===== config.mk =====
export PLATFORM = asap7
export DESIGN_NAME = seven_seg_capture_flat
export DESIGN_NICKNAME = d
export VERILOG_FILES = /design/src/rtl/seven_seg_pkg.sv /design/src/rtl/seven_seg_capture_if.sv /design/src/rtl/seven_seg_decode.sv /design/src/rtl/seven_seg_capture.sv /design/src/flat_wrapper.sv
export SDC_FILE = /design/constraint.sdc
export NUM_CORES = 1
export LEC_CHECK = 0
export ABC_AREA = 0
export ABC_CLOCK_PERIOD_IN_PS = 302
export BUFFER_PORTS_ARGS = -buffer_cell BUFx3_ASAP7_75t_R
export CAP_MARGIN = 20
export CELL_PAD_IN_SITES_DETAIL_PLACEMENT = 1
export CELL_PAD_IN_SITES_GLOBAL_PLACEMENT = 1
export CORE_UTILIZATION = 52
export CORNER = BC
export CTS_CLUSTER_SIZE = 10
export DETAILED_ROUTE_END_ITERATION = 6
export PLACE_DENSITY_LB_ADDON = 0.15
export SLEW_MARGIN = 5
export SYNTH_ARGS = -nofsm -noshare
export SYNTH_HDL_FRONTEND = slang
export SYNTH_SLANG_ARGS = --single-unit

===== constraint.sdc =====
# times in ps, capacitances in fF
create_clock -name clk -period 302 [get_ports clk]
set_clock_uncertainty 10 [all_clocks]
set_input_delay 15.1 -clock clk [delete_from_list [all_inputs] [get_ports clk]]
set_output_delay 15.1 -clock clk [all_outputs]
set_load 5 [all_outputs]

===== src/rtl/seven_seg_pkg.sv =====
// Shared seven-segment constants: glyphs, position selects, codes.
// Imported by the capture block, its decoder and the matching driver.
package seven_seg_pkg;

    // Active-low glyphs on {g,f,e,d,c,b,a}
    localparam logic [6:0] GLYPH_0     = 7'h40;
    localparam logic [6:0] GLYPH_1     = 7'h79;
    localparam logic [6:0] GLYPH_2     = 7'h24;
    localparam logic [6:0] GLYPH_3     = 7'h30;
    localparam logic [6:0] GLYPH_4     = 7'h19;
    localparam logic [6:0] GLYPH_5     = 7'h12;
    localparam logic [6:0] GLYPH_6     = 7'h02;
    localparam logic [6:0] GLYPH_7     = 7'h58;
    localparam logic [6:0] GLYPH_8     = 7'h00;
    localparam logic [6:0] GLYPH_9     = 7'h10;
    localparam logic [6:0] GLYPH_OVF   = 7'h09;
    localparam logic [6:0] GLYPH_BLANK = 7'h7F;

    // Active-low one-hot position selects
    localparam logic [3:0] SEL_0    = 4'b1110;
    localparam logic [3:0] SEL_1    = 4'b1101;
    localparam logic [3:0] SEL_2    = 4'b1011;
    localparam logic [3:0] SEL_3    = 4'b0111;
    localparam logic [3:0] SEL_NONE = 4'b1111;

    localparam logic [3:0] CODE_OVF   = 4'hA;
    localparam logic [3:0] CODE_BLANK = 4'hE;
    localparam logic [3:0] CODE_BAD   = 4'hF;

    function automatic logic sel_one(logic [3:0] d);
        return $countones(d) == 3;
    endfunction

    function automatic logic sel_multi(logic [3:0] d);
        return $countones(d) <= 2;
    endfunction

    function automatic logic [1:0] sel_idx(logic [3:0] d);
        logic [1:0] r;
        r = 2'd0;
        for (int i = 0; i < 4; i++) begin
            if (!d[i]) r = 2'(i);
        end
        return r;
    endfunction

endpackage


===== src/rtl/seven_seg_capture_if.sv =====
// Multiplexed seven-segment display bus (active-low seg/dig).
// master: display driver side; slave: capture side.
interface seven_seg_capture_if;
    logic [7:0] seg;
    logic [3:0] dig;

    modport master (output seg, output dig);
    modport slave  (input  seg, input  dig);
endinterface


===== src/rtl/seven_seg_decode.sv =====
// Combinational glyph to digit code decoder.
// Ports: glyph_i[6:0] active-low {g..a}; code_o[3:0] digit code.
module seven_seg_decode
    import seven_seg_pkg::*;
(
    input  logic [6:0] glyph_i,
    output logic [3:0] code_o
);

    always_comb begin
        code_o = CODE_BAD;
        unique case (glyph_i)
            GLYPH_0:     code_o = 4'd0;
            GLYPH_1:     code_o = 4'd1;
            GLYPH_2:     code_o = 4'd2;
            GLYPH_3:     code_o = 4'd3;
            GLYPH_4:     code_o = 4'd4;
            GLYPH_5:     code_o = 4'd5;
            GLYPH_6:     code_o = 4'd6;
            GLYPH_7:     code_o = 4'd7;
            GLYPH_8:     code_o = 4'd8;
            GLYPH_9:     code_o = 4'd9;
            GLYPH_OVF:   code_o = CODE_OVF;
            GLYPH_BLANK: code_o = CODE_BLANK;
            default:     code_o = CODE_BAD;
        endcase
    end

endmodule


===== src/rtl/seven_seg_capture.sv =====
// Captures a multiplexed seven-segment bus into per-position digit codes.
// Ports: clk, rstn (async low), bus (slave), digits, valid, stale, upd,
// upd_idx, sel_err, dp (only with SEVEN_SEG_CAPTURE_DP_EN defined).
module seven_seg_capture
    import seven_seg_pkg::*;
#(
    parameter int unsigned STABLE_CYCLES  = 4,
    parameter int unsigned TIMEOUT_CYCLES = 32'd5000000
) (
    input  logic                clk,
    input  logic                rstn,
    seven_seg_capture_if.slave  bus,
    output logic [15:0]         digits,
    output logic [3:0]          valid,
    output logic [3:0]          stale,
    output logic                upd,
    output logic [1:0]          upd_idx,
`ifdef SEVEN_SEG_CAPTURE_DP_EN
    output logic [3:0]          dp,
`endif
    output logic                sel_err
);

    logic [6:0]  seg_q;
    logic [3:0]  dig_q;
    logic [7:0]  stab_q, stab_d;
    logic        committed_q, committed_d;
    logic        same, commit_pt, wr;
    logic [1:0]  idx;
    logic [3:0]  code;
    logic [15:0] digits_q, digits_d;
    logic [3:0]  valid_q, valid_d;
    logic [3:0]  stale_q, stale_d;
    logic        upd_q, upd_d;
    logic [1:0]  upd_idx_q, upd_idx_d;
    logic        sel_err_q, sel_err_d;
    logic [31:0] age_q [4];
    logic [31:0] age_d [4];

`ifdef SEVEN_SEG_CAPTURE_DP_EN
    logic        dpb_q;
    logic [3:0]  dp_q, dp_d;
    assign same = ({bus.seg, bus.dig} == {dpb_q, seg_q, dig_q});
`else
    // Decimal point is ignored entirely: it never disturbs stability.
    assign same = ({bus.seg[6:0], bus.dig} == {seg_q, dig_q});
`endif

    seven_seg_decode u_dec (
        .glyph_i (seg_q),
        .code_o  (code)
    );

    // Evaluated on the incoming sample, so the k-th identical sample
    // (counting the first as 0) commits on its own edge.
    assign stab_d = !same ? 8'd0 :
                    (stab_q == 8'hFF) ? stab_q : stab_q + 8'd1;
    assign commit_pt = same && !committed_q &&
                       (stab_d == 8'(STABLE_CYCLES - 1));
    assign committed_d = same && (committed_q || commit_pt);
    assign wr  = commit_pt && sel_one(dig_q);
    assign idx = sel_idx(dig_q);

    always_comb begin
        digits_d  = digits_q;
        valid_d   = valid_q;
        stale_d   = stale_q;
        upd_d     = wr;
        upd_idx_d = upd_idx_q;
        sel_err_d = sel_err_q | (commit_pt && sel_multi(dig_q));
`ifdef SEVEN_SEG_CAPTURE_DP_EN
        dp_d      = dp_q;
`endif
        for (int i = 0; i < 4; i++) begin
            age_d[i] = age_q[i];
            if (valid_q[i] && age_q[i] != 32'd0) begin
                age_d[i] = age_q[i] - 32'd1;
                if (age_q[i] == 32'd1) stale_d[i] = 1'b1;
            end
        end
        // Commit is applied last so it wins over a same-edge expiry.
        if (wr) begin
            digits_d[{idx, 2'b00} +: 4] = code;
            valid_d[idx]  = 1'b1;
            stale_d[idx]  = 1'b0;
            age_d[idx]    = TIMEOUT_CYCLES;
            upd_idx_d     = idx;
`ifdef SEVEN_SEG_CAPTURE_DP_EN
            dp_d[idx]     = ~dpb_q;
`endif
        end
    end

    always_ff @(posedge clk or negedge rstn) begin
        if (!rstn) begin
            seg_q       <= 7'h7F;
            dig_q       <= SEL_NONE;
            stab_q      <= 8'd0;
            committed_q <= 1'b0;
            digits_q    <= 16'h0;
            valid_q     <= 4'h0;
            stale_q     <= 4'h0;
            upd_q       <= 1'b0;
            upd_idx_q   <= 2'd0;
            sel_err_q   <= 1'b0;
            for (int i = 0; i < 4; i++) age_q[i] <= 32'd0;
`ifdef SEVEN_SEG_CAPTURE_DP_EN
            dpb_q       <= 1'b1;
            dp_q        <= 4'h0;
`endif
        end else begin
            seg_q       <= bus.seg[6:0];
            dig_q       <= bus.dig;
            stab_q      <= stab_d;
            committed_q <= committed_d;
            digits_q    <= digits_d;
            valid_q     <= valid_d;
            stale_q     <= stale_d;
            upd_q       <= upd_d;
            upd_idx_q   <= upd_idx_d;
            sel_err_q   <= sel_err_d;
            for (int i = 0; i < 4; i++) age_q[i] <= age_d[i];
`ifdef SEVEN_SEG_CAPTURE_DP_EN
            dpb_q       <= bus.seg[7];
            dp_q        <= dp_d;
`endif
        end
    end

    assign digits  = digits_q;
    assign valid   = valid_q;
    assign stale   = stale_q;
    assign upd     = upd_q;
    assign upd_idx = upd_idx_q;
    assign sel_err = sel_err_q;
`ifdef SEVEN_SEG_CAPTURE_DP_EN
    assign dp      = dp_q;
`endif

endmodule

===== src/flat_wrapper.sv =====
// flat-port wrapper written by rule: the top's interface ports become plain ports
module seven_seg_capture_flat import seven_seg_pkg::*;
#(
    parameter int unsigned STABLE_CYCLES  = 4,
    parameter int unsigned TIMEOUT_CYCLES = 32'd5000000
)
  (clk, rstn, digits, valid, stale, upd, upd_idx, sel_err, bus_seg, bus_dig);
  seven_seg_capture_if bus_i ();
  input  logic clk;
  input  logic rstn;
  output logic [15:0] digits;
  output logic [3:0] valid;
  output logic [3:0] stale;
  output logic upd;
  output logic [1:0] upd_idx;
  output logic sel_err;
  input wire logic [$bits(bus_i.seg)-1:0] bus_seg;
  input wire logic [$bits(bus_i.dig)-1:0] bus_dig;
  assign bus_i.seg = bus_seg;
  assign bus_i.dig = bus_dig;
  seven_seg_capture #(.STABLE_CYCLES(STABLE_CYCLES), .TIMEOUT_CYCLES(TIMEOUT_CYCLES)) u_core (.clk(clk), .rstn(rstn), .bus(bus_i), .digits(digits), .valid(valid), .stale(stale), .upd(upd), .upd_idx(upd_idx), .sel_err(sel_err));
endmodule

======== Yosys cells after proc, flatten, opt, wreduce, memory -nomap -nowiden ========
Index checks and enable logic that the tools add are counted.
word-level totals
  register bits ........................... 176
  output and inout bits ................... 28
  memories ................................ 0
  bits in latches ......................... 0
  memory bits (writable) .................. 0
  memory bits (read-only) ................. 0
cells by class
  reduce and logical (&&, ||, !) cells .... 18
  equality and inequality tests ........... 19
  bitwise gates (word level) .............. 8
  shift-type cells ........................ 2
  $add $sub $neg .......................... 9
  multiply operators ...................... 0
  mux-type cells .......................... 25
  div/mod/pow operators ................... 0
  $lt $le $gt $ge ......................... 5
operator list
  cell                    number
  $mux 32                 5
  $eq 32x1->1 const B     4
  $mux 128                1
  $reduce_bool 32->1      4
  $sub 32x1->32 const B   4
  $and 96x96->96          1
  $not 96->96             1
  $demux 32 s2            1
  $pmux 4 s12             1
  $add 32x32->32          1
  $eq 32x3->1 const B     1
  $le 32x3->1 const B     1
  $or 32x32->32           1
  $eq 7x7->1 const B      4
  $eq 7x5->1 const B      3
  $bwmux 16               1
  $mux 8                  2
  $shift 4x6->16 const A  1
  $shiftx 4x6->16         1
  $eq 7x6->1 const B      2
  $eq 11x11->1            1
  $logic_and 1x1->1       11
  $mux 1                  10
  $add 8x1->8 const B     1
  21 further kinds        23

======== Longest topological paths before layout ========
Gate-level depths: netlist (run 1).
  depth in word-level cells ............... 11
  mapped depth ............................ 11
  mapped depth without buffers ............ 9

======== By module ========
A second synthesis (run 1) with hierarchy kept.
unflattened totals
  cells, all modules ...................... 1064
  area, all modules ....................... 154.869 um2
modules (own cells, without submodules)
  module             instances  cells an instance  seq. area each (um2)  area an instance (um2)
  seven_seg_capture  1          1022               66.718                150.976
  seven_seg_decode   1          42                 0.000                 3.893

======== Worst setup path before layout (run 1) ========
OpenSTA, ideal clock, no wires.
  path type ............................... register -> register
  from .................................... register u_core.dig_q[3]
  to ...................................... register u_core.age_q[11] in the netlist's numbering
  path slack .............................. 27.0 ps
  data arrival time ....................... 250.4 ps
  cell stages (with the launch flop) ...... 12
  path through ............................ DFFASRHQNx1 -> BUFx4f -> INVx1 -> FAx1 -> INVx1 -> NAND3x1 -> OR3x1 -> OR2x2 -> BUFx6f -> INVx8 -> AND2x4 -> OR3x2
RTL lines
  element                   line                      text
  start: declaration        seven_seg_capture.sv:25   logic [3:0] dig_q;
  start signal: assignment  seven_seg_capture.sv:113  dig_q <= bus.dig;
  end: declaration          seven_seg_capture.sv:37   logic [31:0] age_q [4];

==> results_dict.tcl, run 1 <==
set metrics [dict create \
    dr_total_vias 9395 \
    outcome "finished, final reports clean" \
    layout.cells.non_filler 1344 \
    leakage_uw 0.0961 \
    setup_viol 0 \
    cp-start-kind "flip-flop" \
    ys_ff_latch 176 \
    p_total_uw 1640 \
    start_util_pct 53.1 \
    worstPathRequired_ps 340 \
    finalMaxSlewViolations 0 \
    wire_per_inst_um 2.01 \
    use_m4_pct 1.57 \
    synth.most_common_cell "DFFASRHQNx1" \
    clk_latency_ps 65 \
    maxCapViolCount 0 \
    drc 0 \
    synth_common_cells "DFFASRHQNx1, NAND2x1, AND2x2" \
    setup_slack_ps 13.2 \
    fp.coreArea_um2 266 \
    place_congestion 0.526 \
    cellPowerDensity_nw_per_um2 9830 \
    ys_seq_area_share_pct 47.2 \
    rsz0062_at_grt "false" \
    ant_nets 0 \
    critical_path_arrival_ps 327 \
    num_rows 60 \
    ys_types 39 \
    track_usage_pct 9.79 \
    finalCritPeriodShare_pct 95.6 \
    clock-sinks 176 \
    grt-ovfl-total 0 \
    antenna_cells 0 \
    num-nets-final 1226 \
    pre_cts_ws_ps 13.3 \
    worstPathMaxFanout 15 \
    placed_area_um2 156 \
    dieArea_um2 342 \
    fill_cells 1904 \
    cts_buffers 17 \
    cts_tree "built" \
    tns_ps 0 \
    die_w_um 18.5 \
    syn_area_per_cell_um2 0.156 \
    final_area_um2 167 \
    async_reset_ff_share_pct 100 \
    critPathKind "flip-flop to flip-flop" \
    yosys.area.top_type "DFFASRHQNx1" \
    htreeDepth 4 \
    relSlewSlack_pct 33.5 \
    drive_above_1_share_pct 33.5 \
    fmax_ghz 3.46 \
    portBuffers 40 \
    ir_drop_mv 6.20 \
    syn_to_final_growth_pct 18.2 \
    grt_pass1_vias 8825 \
    root_buffer "BUFx4" \
    m2_usage_pct 23.7 \
    critPathCaptureType "flip-flop" \
    syn_inst 905 \
    synth_flop_cell "DFFASRHQNx1" \
    drt_iter0_drc 228 \
    hpwl_um 1790 \
    busiest_layer "M2" \
    min_path_type "input pin to flip-flop" \
    grt_use_m3_pct 20.6 \
    syn_area_um2 141 \
    drt-pass1-iter-count 4 \
    post_cts_resized 0 \
    via_per_inst 6.99 \
    period_minus_slack_ps 289 \
    yosysTopAreaCellShare_pct 47.2 \
    grt_max_degree 58 \
    pin_count 42 \
    synth_area_leaders "DFFASRHQNx1, XNOR2x2, NAND2x1" \
    grt_pass1_wl_um 4420 \
    path_clk_slew_ps 16 \
    dieHeight_um 18.5 \
    place_inst 1240 \
    clk_path_buf_depth 2 \
    yosysWarnings 1 \
    worst_pin_slew_ps 213 \
    wirelength_um 2700 \
    final_hold_viol_count 0 \
]
-- layout make-up --
cell class	instances	area, um^2	share of cell area (%)
clock buffer	24	4.77	2.85
clock inverter	8	0.977	0.585
inverter	74	3.34	2.00
multi-input combinational	624	68.3	40.9
sequential	176	66.7	39.9
tap	120	3.50	2.10
tie	176	7.70	4.61
timing repair buffer	142	11.7	7.00
-- state kept, by name, indices dropped and copies added, names as in the netlist, 2 cells and up --
register and count:
u_core.upd_idx 2, u_core.dig_q 4, u_core.age_q 128, u_core.valid 4, u_core.stale 4, u_core.stab_q 8
u_core.digits 16, u_core.seg_q 7
-- metal layers --
layer	wire length, um	vias to the layer above
M7	0	-
M6	0	0
M5	38	0
M4	165	42
M3	1420	397
M2	1080	5415
M1	-	3541
-- final timing paths --
path	start	slack, ps	to	cells after the start
min reg2reg	u_core.age_q[127]$_DFF_PN0_	27	u_core.age_q[127]$_DFF_PN0_	1
min	bus_seg[0]	5	u_core.seg_q[0]$_DFF_PN1_	6
max in group asynchronous	rstn	181	u_core.age_q[57]$_DFF_PN0_	6
max	u_core.dig_q[0]$_DFF_PN1_	13	u_core.age_q[78]$_DFF_PN0_	7
max reg2reg	u_core.dig_q[0]$_DFF_PN1_	13	u_core.age_q[78]$_DFF_PN0_	7
min in group asynchronous	rstn	8	u_core.age_q[15]$_DFF_PN0_	6
-- layout by cell type, fill, tap and decap left out, types with 3 or more instances in the layout --
cell,count
AOI211x1,7
TIEHIx1,176
OR3x1,27
BUFx10,16
AOI22x1,6
AO21x1,10
NAND2x1,75
XNOR2x2,57
AOI21x1,33
NOR2x2,3
NOR3x1,3
XNOR2x1,6
BUFx8,4
AND3x1,69
BUFx12,3
AND4x1,62
BUFx6f,5
DFFASRHQNx1,176
XOR2x2,27
OR4x1,18
AND2x4,6
BUFx3,65
BUFx2,71
OA21x2,53
OR2x2,7
INVx1,73
AND5x1,24
AND2x2,74
OAI21x1,6
NAND3x1,10
INVx5,3
NOR2x1,27
OR5x1,4
-- metrics by stage --
stage                     hold slack [ps]  utilization [%]
after floorplan                     -20.7                -
after global placement               6.87             58.7
after detailed placement             6.85             58.7
after CTS                            2.13             62.8
after global routing                 2.97             62.8
final                                5.23             62.8
-- cell families (layout without fill, tap and decap cells) --
kind of cell	count (synthesis)	after routing	synth area share [%]
AND/OR/NAND/NOR	413	413	28.2
flip-flops	176	176	47.2
other	1	176	0.0310
adder cells (fa/ha/maj)	1	1	0.144
buffers and inverters	104	248	4.40
XOR/XNOR	90	90	10.3
AO/OA/AOI/OAI	120	120	9.72
-- report_power, final --
part           switching, uW  internal, uW  leakage (uW)
combinational           98.9          79.3        0.0711
clock                    350           456       0.00509
sequential              24.0           633        0.0199
-- timing repair --
action                                 CTS  global route
hold buffers                            71             0
endpoints found under the hold margin   80             0
setup endpoints to repair                0             1
setup buffers                            0             1
-- worst max-delay path, stage by stage (launching register included) --
cell	delay, ps
DFFASRHQNx1	50
BUFx3	18
XNOR2x2	25
OR4x1	22
OR5x2	54
OR3x2	45
BUFx3	29
NAND2x1	14
Power figures use the tool's default switching activity.
==> run 2, diff against run 1 <==
Settings changed: CORE_MARGIN set to 1.5.
==> run 2 against run 1 <==
  * Combinational power about the same
  * Critical path depth up 1
  * Count of clock-buffer cells in the layout stayed put
  * Sequential share of layout area increased by 0.25 points
  * Sequential power hardly changed
  * Core utilization down 0.59 points
  * Die area is 11% higher
  * Maximum frequency rose by 0.65%
  * First-iteration DRC count down 10%
  * Highest routed layer unchanged
==> results_dict.tcl, run 2 (synthesis gave the netlist of run 1 again) <==
set metrics [dict create \
    clk_path_buf_depth 2 \
    cts_buffers 17 \
    grt-ovfl-total 0 \
    grt_pass1_wl_um 4330 \
    outcome "finished, final reports clean" \
    worst_path_max_delay_cell "DFFASRHQNx1" \
    place_congestion 0.533 \
    root_buffer "BUFx4" \
    dieHeight_um 19.5 \
    portBuffers 40 \
    ir_drop_mv 6.80 \
    via_per_inst 6.95 \
    critical_path_arrival_ps 324 \
    pin_count 42 \
    critPathCaptureType "flip-flop" \
    cellPowerDensity_nw_per_um2 9540 \
    cp-start-kind "flip-flop" \
    worstPathRequired_ps 339 \
    path_clk_slew_ps 14 \
    fmax_ghz 3.48 \
    syn_to_final_growth_pct 17.5 \
    dr_total_vias 9304 \
    worst_pin_slew_ps 197 \
    clock-sinks 176 \
    setup_viol 0 \
    final_cell_mix "DFFASRHQNx1, TIEHIx1, NAND2x1" \
    largest_reg_flops 128 \
    crit_path_cell_trace "XOR2x2 > FAx1 > INVx1 > NAND3x1 > OR3x1 > OR3x1 > BUFx6f > NAND2x1" \
    drt-pass1-iter-count 3 \
    min_from "bus_seg[3]" \
    fin_hold_ws_ps 4.03 \
    whs_path_depth 6 \
    leakage_uw 0.0954 \
    ant_nets 0 \
    fin_util_pct 62.2 \
    track_usage_pct 8.48 \
    htreeDepth 4 \
    min_to "u_core.seg_q[3]$_DFF_PN1_" \
    regMostFlops "u_core.age_q" \
    multi_input_area_um2 68.3 \
    min_path_type "input pin to flip-flop" \
    fill_cells 1926 \
    final_area_um2 166 \
    relSlewSlack_pct 38.3 \
    rsz0062_at_grt "false" \
    critical_path.most_common_cell "OR3x1" \
    placed_area_um2 156 \
    maxCapViolCount 0 \
    cts_tree "built" \
    critPathKind "flip-flop to flip-flop" \
    drc 0 \
    die_w_um 19.5 \
    fp.coreArea_um2 267 \
    wire_per_inst_um 2.00 \
    grt_pass1_vias 8666 \
    grt_max_degree 58 \
    period_minus_slack_ps 287 \
    dieArea_um2 380 \
    slowest_delay_ps 49 \
    finalMaxSlewViolations 0 \
    worstPathMaxFanout 22 \
    r2r-end "u_core.age_q[43]$_DFF_PN0_" \
    tns_ps 0 \
    num-nets-final 1222 \
    drive_above_1_share_pct 33.2 \
    r2r_slack_ps 15 \
    start_util_pct 53.0 \
    cts_setup_buffers 0 \
    clk_latency_ps 64 \
    drt_iter0_drc 205 \
    final_hold_viol_count 0 \
    hpwl_um 1850 \
    finalCritPeriodShare_pct 95.0 \
    r2r_start "u_core.dig_q[1]$_DFF_PN1_" \
    antenna_cells 0 \
    regArea_um2 66.7 \
    num_rows 60 \
    r2r_cells 8 \
    wirelength_um 2680 \
]
## run 2: changes by cell type in the layout (fill, tap and decap cells not counted)
cell / previous run / this run
BUFx12: 3 / 1
BUFx3: 65 / 63
CKINVDCx6p67: 1 / 0
INVx4: 2 / 4
INVx5: 3 / 1
## run 2: critical path, delay by kind of cell, from the launching register on
family,cells,cell delay (ps)
flops,1,49
fa+ha+maj,1,29
simple gates,4,101
buf+inv,2,38
xor+xnor,1,29
## run 2: final cells by class
class                      count  share of cell area, %
clock buffer                  24                   2.68
clock inverter                 7                  0.360
inverter                      74                   2.01
multi-input combinational    624                   41.2
sequential                   176                   40.2
tap                          120                   2.11
tie                          176                   4.64
timing repair buffer         138                   6.85
## run 2: worst max path at each step
stage,start,to,slack [ps],depth (start not counted)
floorplan,u_core.dig_q[3]$_DFF_PN1_,u_core.age_q[11]$_DFF_PN0_,27,11
global placement,u_core.dig_q[1]$_DFF_PN1_,u_core.age_q[11]$_DFF_PN0_,25,9
detailed placement,u_core.dig_q[1]$_DFF_PN1_,u_core.age_q[11]$_DFF_PN0_,24,9
CTS,u_core.dig_q[1]$_DFF_PN1_,u_core.age_q[11]$_DFF_PN0_,19,9
global route,u_core.dig_q[1]$_DFF_PN1_,u_core.age_q[43]$_DFF_PN0_,7,8
finish,u_core.dig_q[1]$_DFF_PN1_,u_core.age_q[43]$_DFF_PN0_,15,8
## run 2: what timing repair did
item	CTS	global route
resized for setup	0	0
hold endpoints to repair	63	0
hold buffers	69	0
## run 2: metal layers
metal / vias to the layer above / wire, um / track usage, %
M1: 3532 / - / -
M2: 5387 / 1080 / 20.4
M3: 347 / 1400 / 17.7
M4: 38 / 168 / 1.75
M5: 0 / 35 / 1.52
M6: 0 / 0 / 0
M7: - / 0 / 0
## run 2: per-stage QoR
step | std cells | total power (uW) | worst slack (ps)
floorplan | 1080 | 788 | 27.0
detailed placement | 1239 | 825 | 23.9
global placement | 1239 | 823 | 25.3
global route | 1339 | 1620 | 6.92
CTS | 1339 | 1590 | 19.0
finish | 1339 | 1580 | 15.0
## run 2: power breakdown
part           total, uW  switching (uW)  internal [uW]  leakage (uW)
logic                175            96.7           78.3        0.0709
registers            656            23.4            633        0.0199
clock network        751             336            415       0.00457
==> run 3, diff against run 2 <==
Settings changed: ABC_CLOCK_PERIOD_IN_PS 302 to 310, CORE_UTILIZATION 52 to 53, CTS_BUF_LIST set to BUFx8_ASAP7_75t_R.
Clock period 302 ps to 310 ps, I/O delays scaled along.
==> run 3 against run 2 <==
  * Global-route usage grew 0.31 points
  * Die area fell by 1.6%
  * Via count is 0.92% lower
  * Sequential share of layout area increased by 0.45 points
  * First-iteration DRC count increased by 22%
  * Flip-flop and latch count unchanged
  * Non-clock buffer count decreased by 28
  * Critical endpoint is now u_core.age_q[105]$_DFF_PN0_
  * Largest cell class unchanged
==> results_dict.tcl, run 3 (synthesis gave the netlist of run 1 again) <==
set metrics [dict create \
    drt-m2-wl_um 1040 \
    syn_to_final_growth_pct 16.2 \
    die_w_um 19.3 \
    setup_viol 0 \
    wirelength_um 2640 \
    multi_input_area_um2 68.3 \
    rsz0062_at_grt "false" \
    grt_pass1_wl_um 4330 \
    worst_pin_slew_ps 151 \
    seqPwrFrac_pct 43.8 \
    cts_buffers 17 \
    critPathKind "flip-flop to flip-flop" \
    placed_area_um2 155 \
    dr_total_vias 9218 \
    pin_count 42 \
    htreeDepth 4 \
    start_util_pct 53.5 \
    antenna_cells 0 \
    p_comb_share_pct 11.3 \
    worst_path_max_delay_cell "DFFASRHQNx1" \
    ant_nets 0 \
    cts_tree "built" \
    grt_max_degree 49 \
    fp.coreArea_um2 264 \
    period_minus_slack_ps 296 \
    crit_path_cell_trace "XOR2x2 > FAx1 > INVx1 > NAND3x1 > OR3x1 > OR3x1 > BUFx3 > NAND2x1" \
    regArea_um2 66.7 \
    tns_ps 0 \
    wl_m3_um 1390 \
    root_buffer "BUFx8" \
    via_per_inst 7.03 \
    grt-ovfl-total 0 \
    cp-start-kind "flip-flop" \
    worstPathRequired_ps 335 \
    r2r_start "u_core.dig_q[0]$_DFF_PN1_" \
    min_from "bus_seg[3]" \
    largest_reg_flops 128 \
    wl_m4_um 166 \
    fill_cells 1868 \
    drt_iter0_drc 251 \
    r2r-end "u_core.age_q[105]$_DFF_PN0_" \
    cellPowerDensity_nw_per_um2 8900 \
    p_sw_uw 455 \
    outcome "finished, final reports clean" \
    relSlewSlack_pct 52.9 \
    dieArea_um2 374 \
    track_usage_pct 8.79 \
    drc 0 \
    critical_path_arrival_ps 321 \
    path_buf_inv 2 \
    leakage_uw 0.0926 \
    grt_pass1_vias 8817 \
    critical_path.most_common_cell "OR3x1" \
    clk_path_buf_depth 2 \
    path_clk_slew_ps 16 \
    critPathTopFamily "simple AND/OR/NAND/NOR gates" \
    final_cell_mix "DFFASRHQNx1, TIEHIx1, NAND2x1" \
    worstPathMaxFanout 27 \
    hpwl_um 1840 \
    post_cts_resized 0 \
    min_to "u_core.seg_q[3]$_DFF_PN1_" \
    internal-power_uw 1010 \
    whs_path_depth 5 \
    slowest_delay_ps 54 \
    clk_latency_ps 51 \
    p_sw_share_pct 31.2 \
    r2r_cells 8 \
    num-nets-final 1194 \
    final_hold_viol_count 0 \
    ir_drop_mv 5.72 \
    place_congestion 0.530 \
    finalCritPeriodShare_pct 95.5 \
    drive_above_1_share_pct 31.7 \
    regMostFlops "u_core.age_q" \
    portBuffers 40 \
    min_path_type "input pin to flip-flop" \
    r2r_slack_ps 14 \
    num_rows 60 \
    fmax_ghz 3.38 \
    clock-sinks 176 \
    final_area_um2 164 \
    drt-pass1-iter-count 4 \
    cts_setup_buffers 0 \
    clockPowerShare_pct 45.0 \
    critPathCaptureType "flip-flop" \
    maxCapViolCount 0 \
    wire_per_inst_um 2.01 \
    finalMaxSlewViolations 0 \
    dieHeight_um 19.3 \
]
[run 3: cell types whose count changed in the layout (fill, tap and decap cells not counted), sizes merged]
cell	before	now
BUF	162	130
CKINVDC	0	4
INV	81	82
[run 3: per-stage QoR]
step / setup WS [ps] / power, uW / cells / util, % / hold slack [ps]
floorplan: 35.0 / 768 / 1080 / - / -20.3
global placement: 24.0 / 802 / 1232 / 58.7 / 7.21
detailed placement: 18.4 / 804 / 1232 / 58.7 / 7.37
CTS: 14.5 / 1470 / 1312 / 62.1 / 0.0398
global route: 2.70 / 1500 / 1312 / 62.1 / 2.08
finish: 14.0 / 1460 / 1312 / 62.1 / 3.66
[run 3: area by class of cell]
class	count	share of cell area (%)
clock inverter	12	1.21
multi-input combinational	624	41.6
clock buffer	20	2.13
inverter	74	2.03
tie	176	4.69
tap	120	2.13
sequential	176	40.6
timing repair buffer	110	5.55
[run 3: layer usage]
metal	GRT usage, %	vias to the layer above	part of all wire [%]
M2	20.5	5383	39
M6	0	0	0
M3	18.7	315	53
M1	-	3477	-
M7	0	-	0
M5	1.62	0	1.5
M4	2.03	43	6.3
[run 3: what timing repair did]
item / 4_1_cts / 5_1_grt
hold buffers: 48 / 0
endpoints found under the setup margin: 0 / 0
endpoints found under the hold margin: 58 / 0
[run 3: how the worst max path moves through the flow]
stage | end | cells after the start | slack [ps] | startpoint
after floorplan | u_core.age_q[11]$_DFF_PN0_ | 11 | 35 | u_core.dig_q[3]$_DFF_PN1_
after global placement | u_core.age_q[102]$_DFF_PN0_ | 8 | 24 | u_core.dig_q[0]$_DFF_PN1_
after detailed placement | u_core.age_q[105]$_DFF_PN0_ | 8 | 18 | u_core.dig_q[0]$_DFF_PN1_
after CTS | u_core.age_q[104]$_DFF_PN0_ | 8 | 15 | u_core.dig_q[0]$_DFF_PN1_
after global routing | u_core.age_q[102]$_DFF_PN0_ | 8 | 3 | u_core.dig_q[0]$_DFF_PN1_
final | u_core.age_q[105]$_DFF_PN0_ | 8 | 14 | u_core.dig_q[0]$_DFF_PN1_
[run 3: worst reg2reg max path, delay by kind of cell, from the launching register on]
kind	cells	stage delay (ps)
xor gates and xnor gates	1	33
and+or+nand+nor	4	106
DFF	1	54
buffers and inverters	2	50
adders and majority gates	1	29
[run 3: power groups by stage]
stage,registers [uW],clock network [uW],logic (uW)
floorplan,648,0,120
global placement,654,0,148
detailed placement,654,0,151
CTS,639,664,163
global route,641,688,174
finish,639,657,165
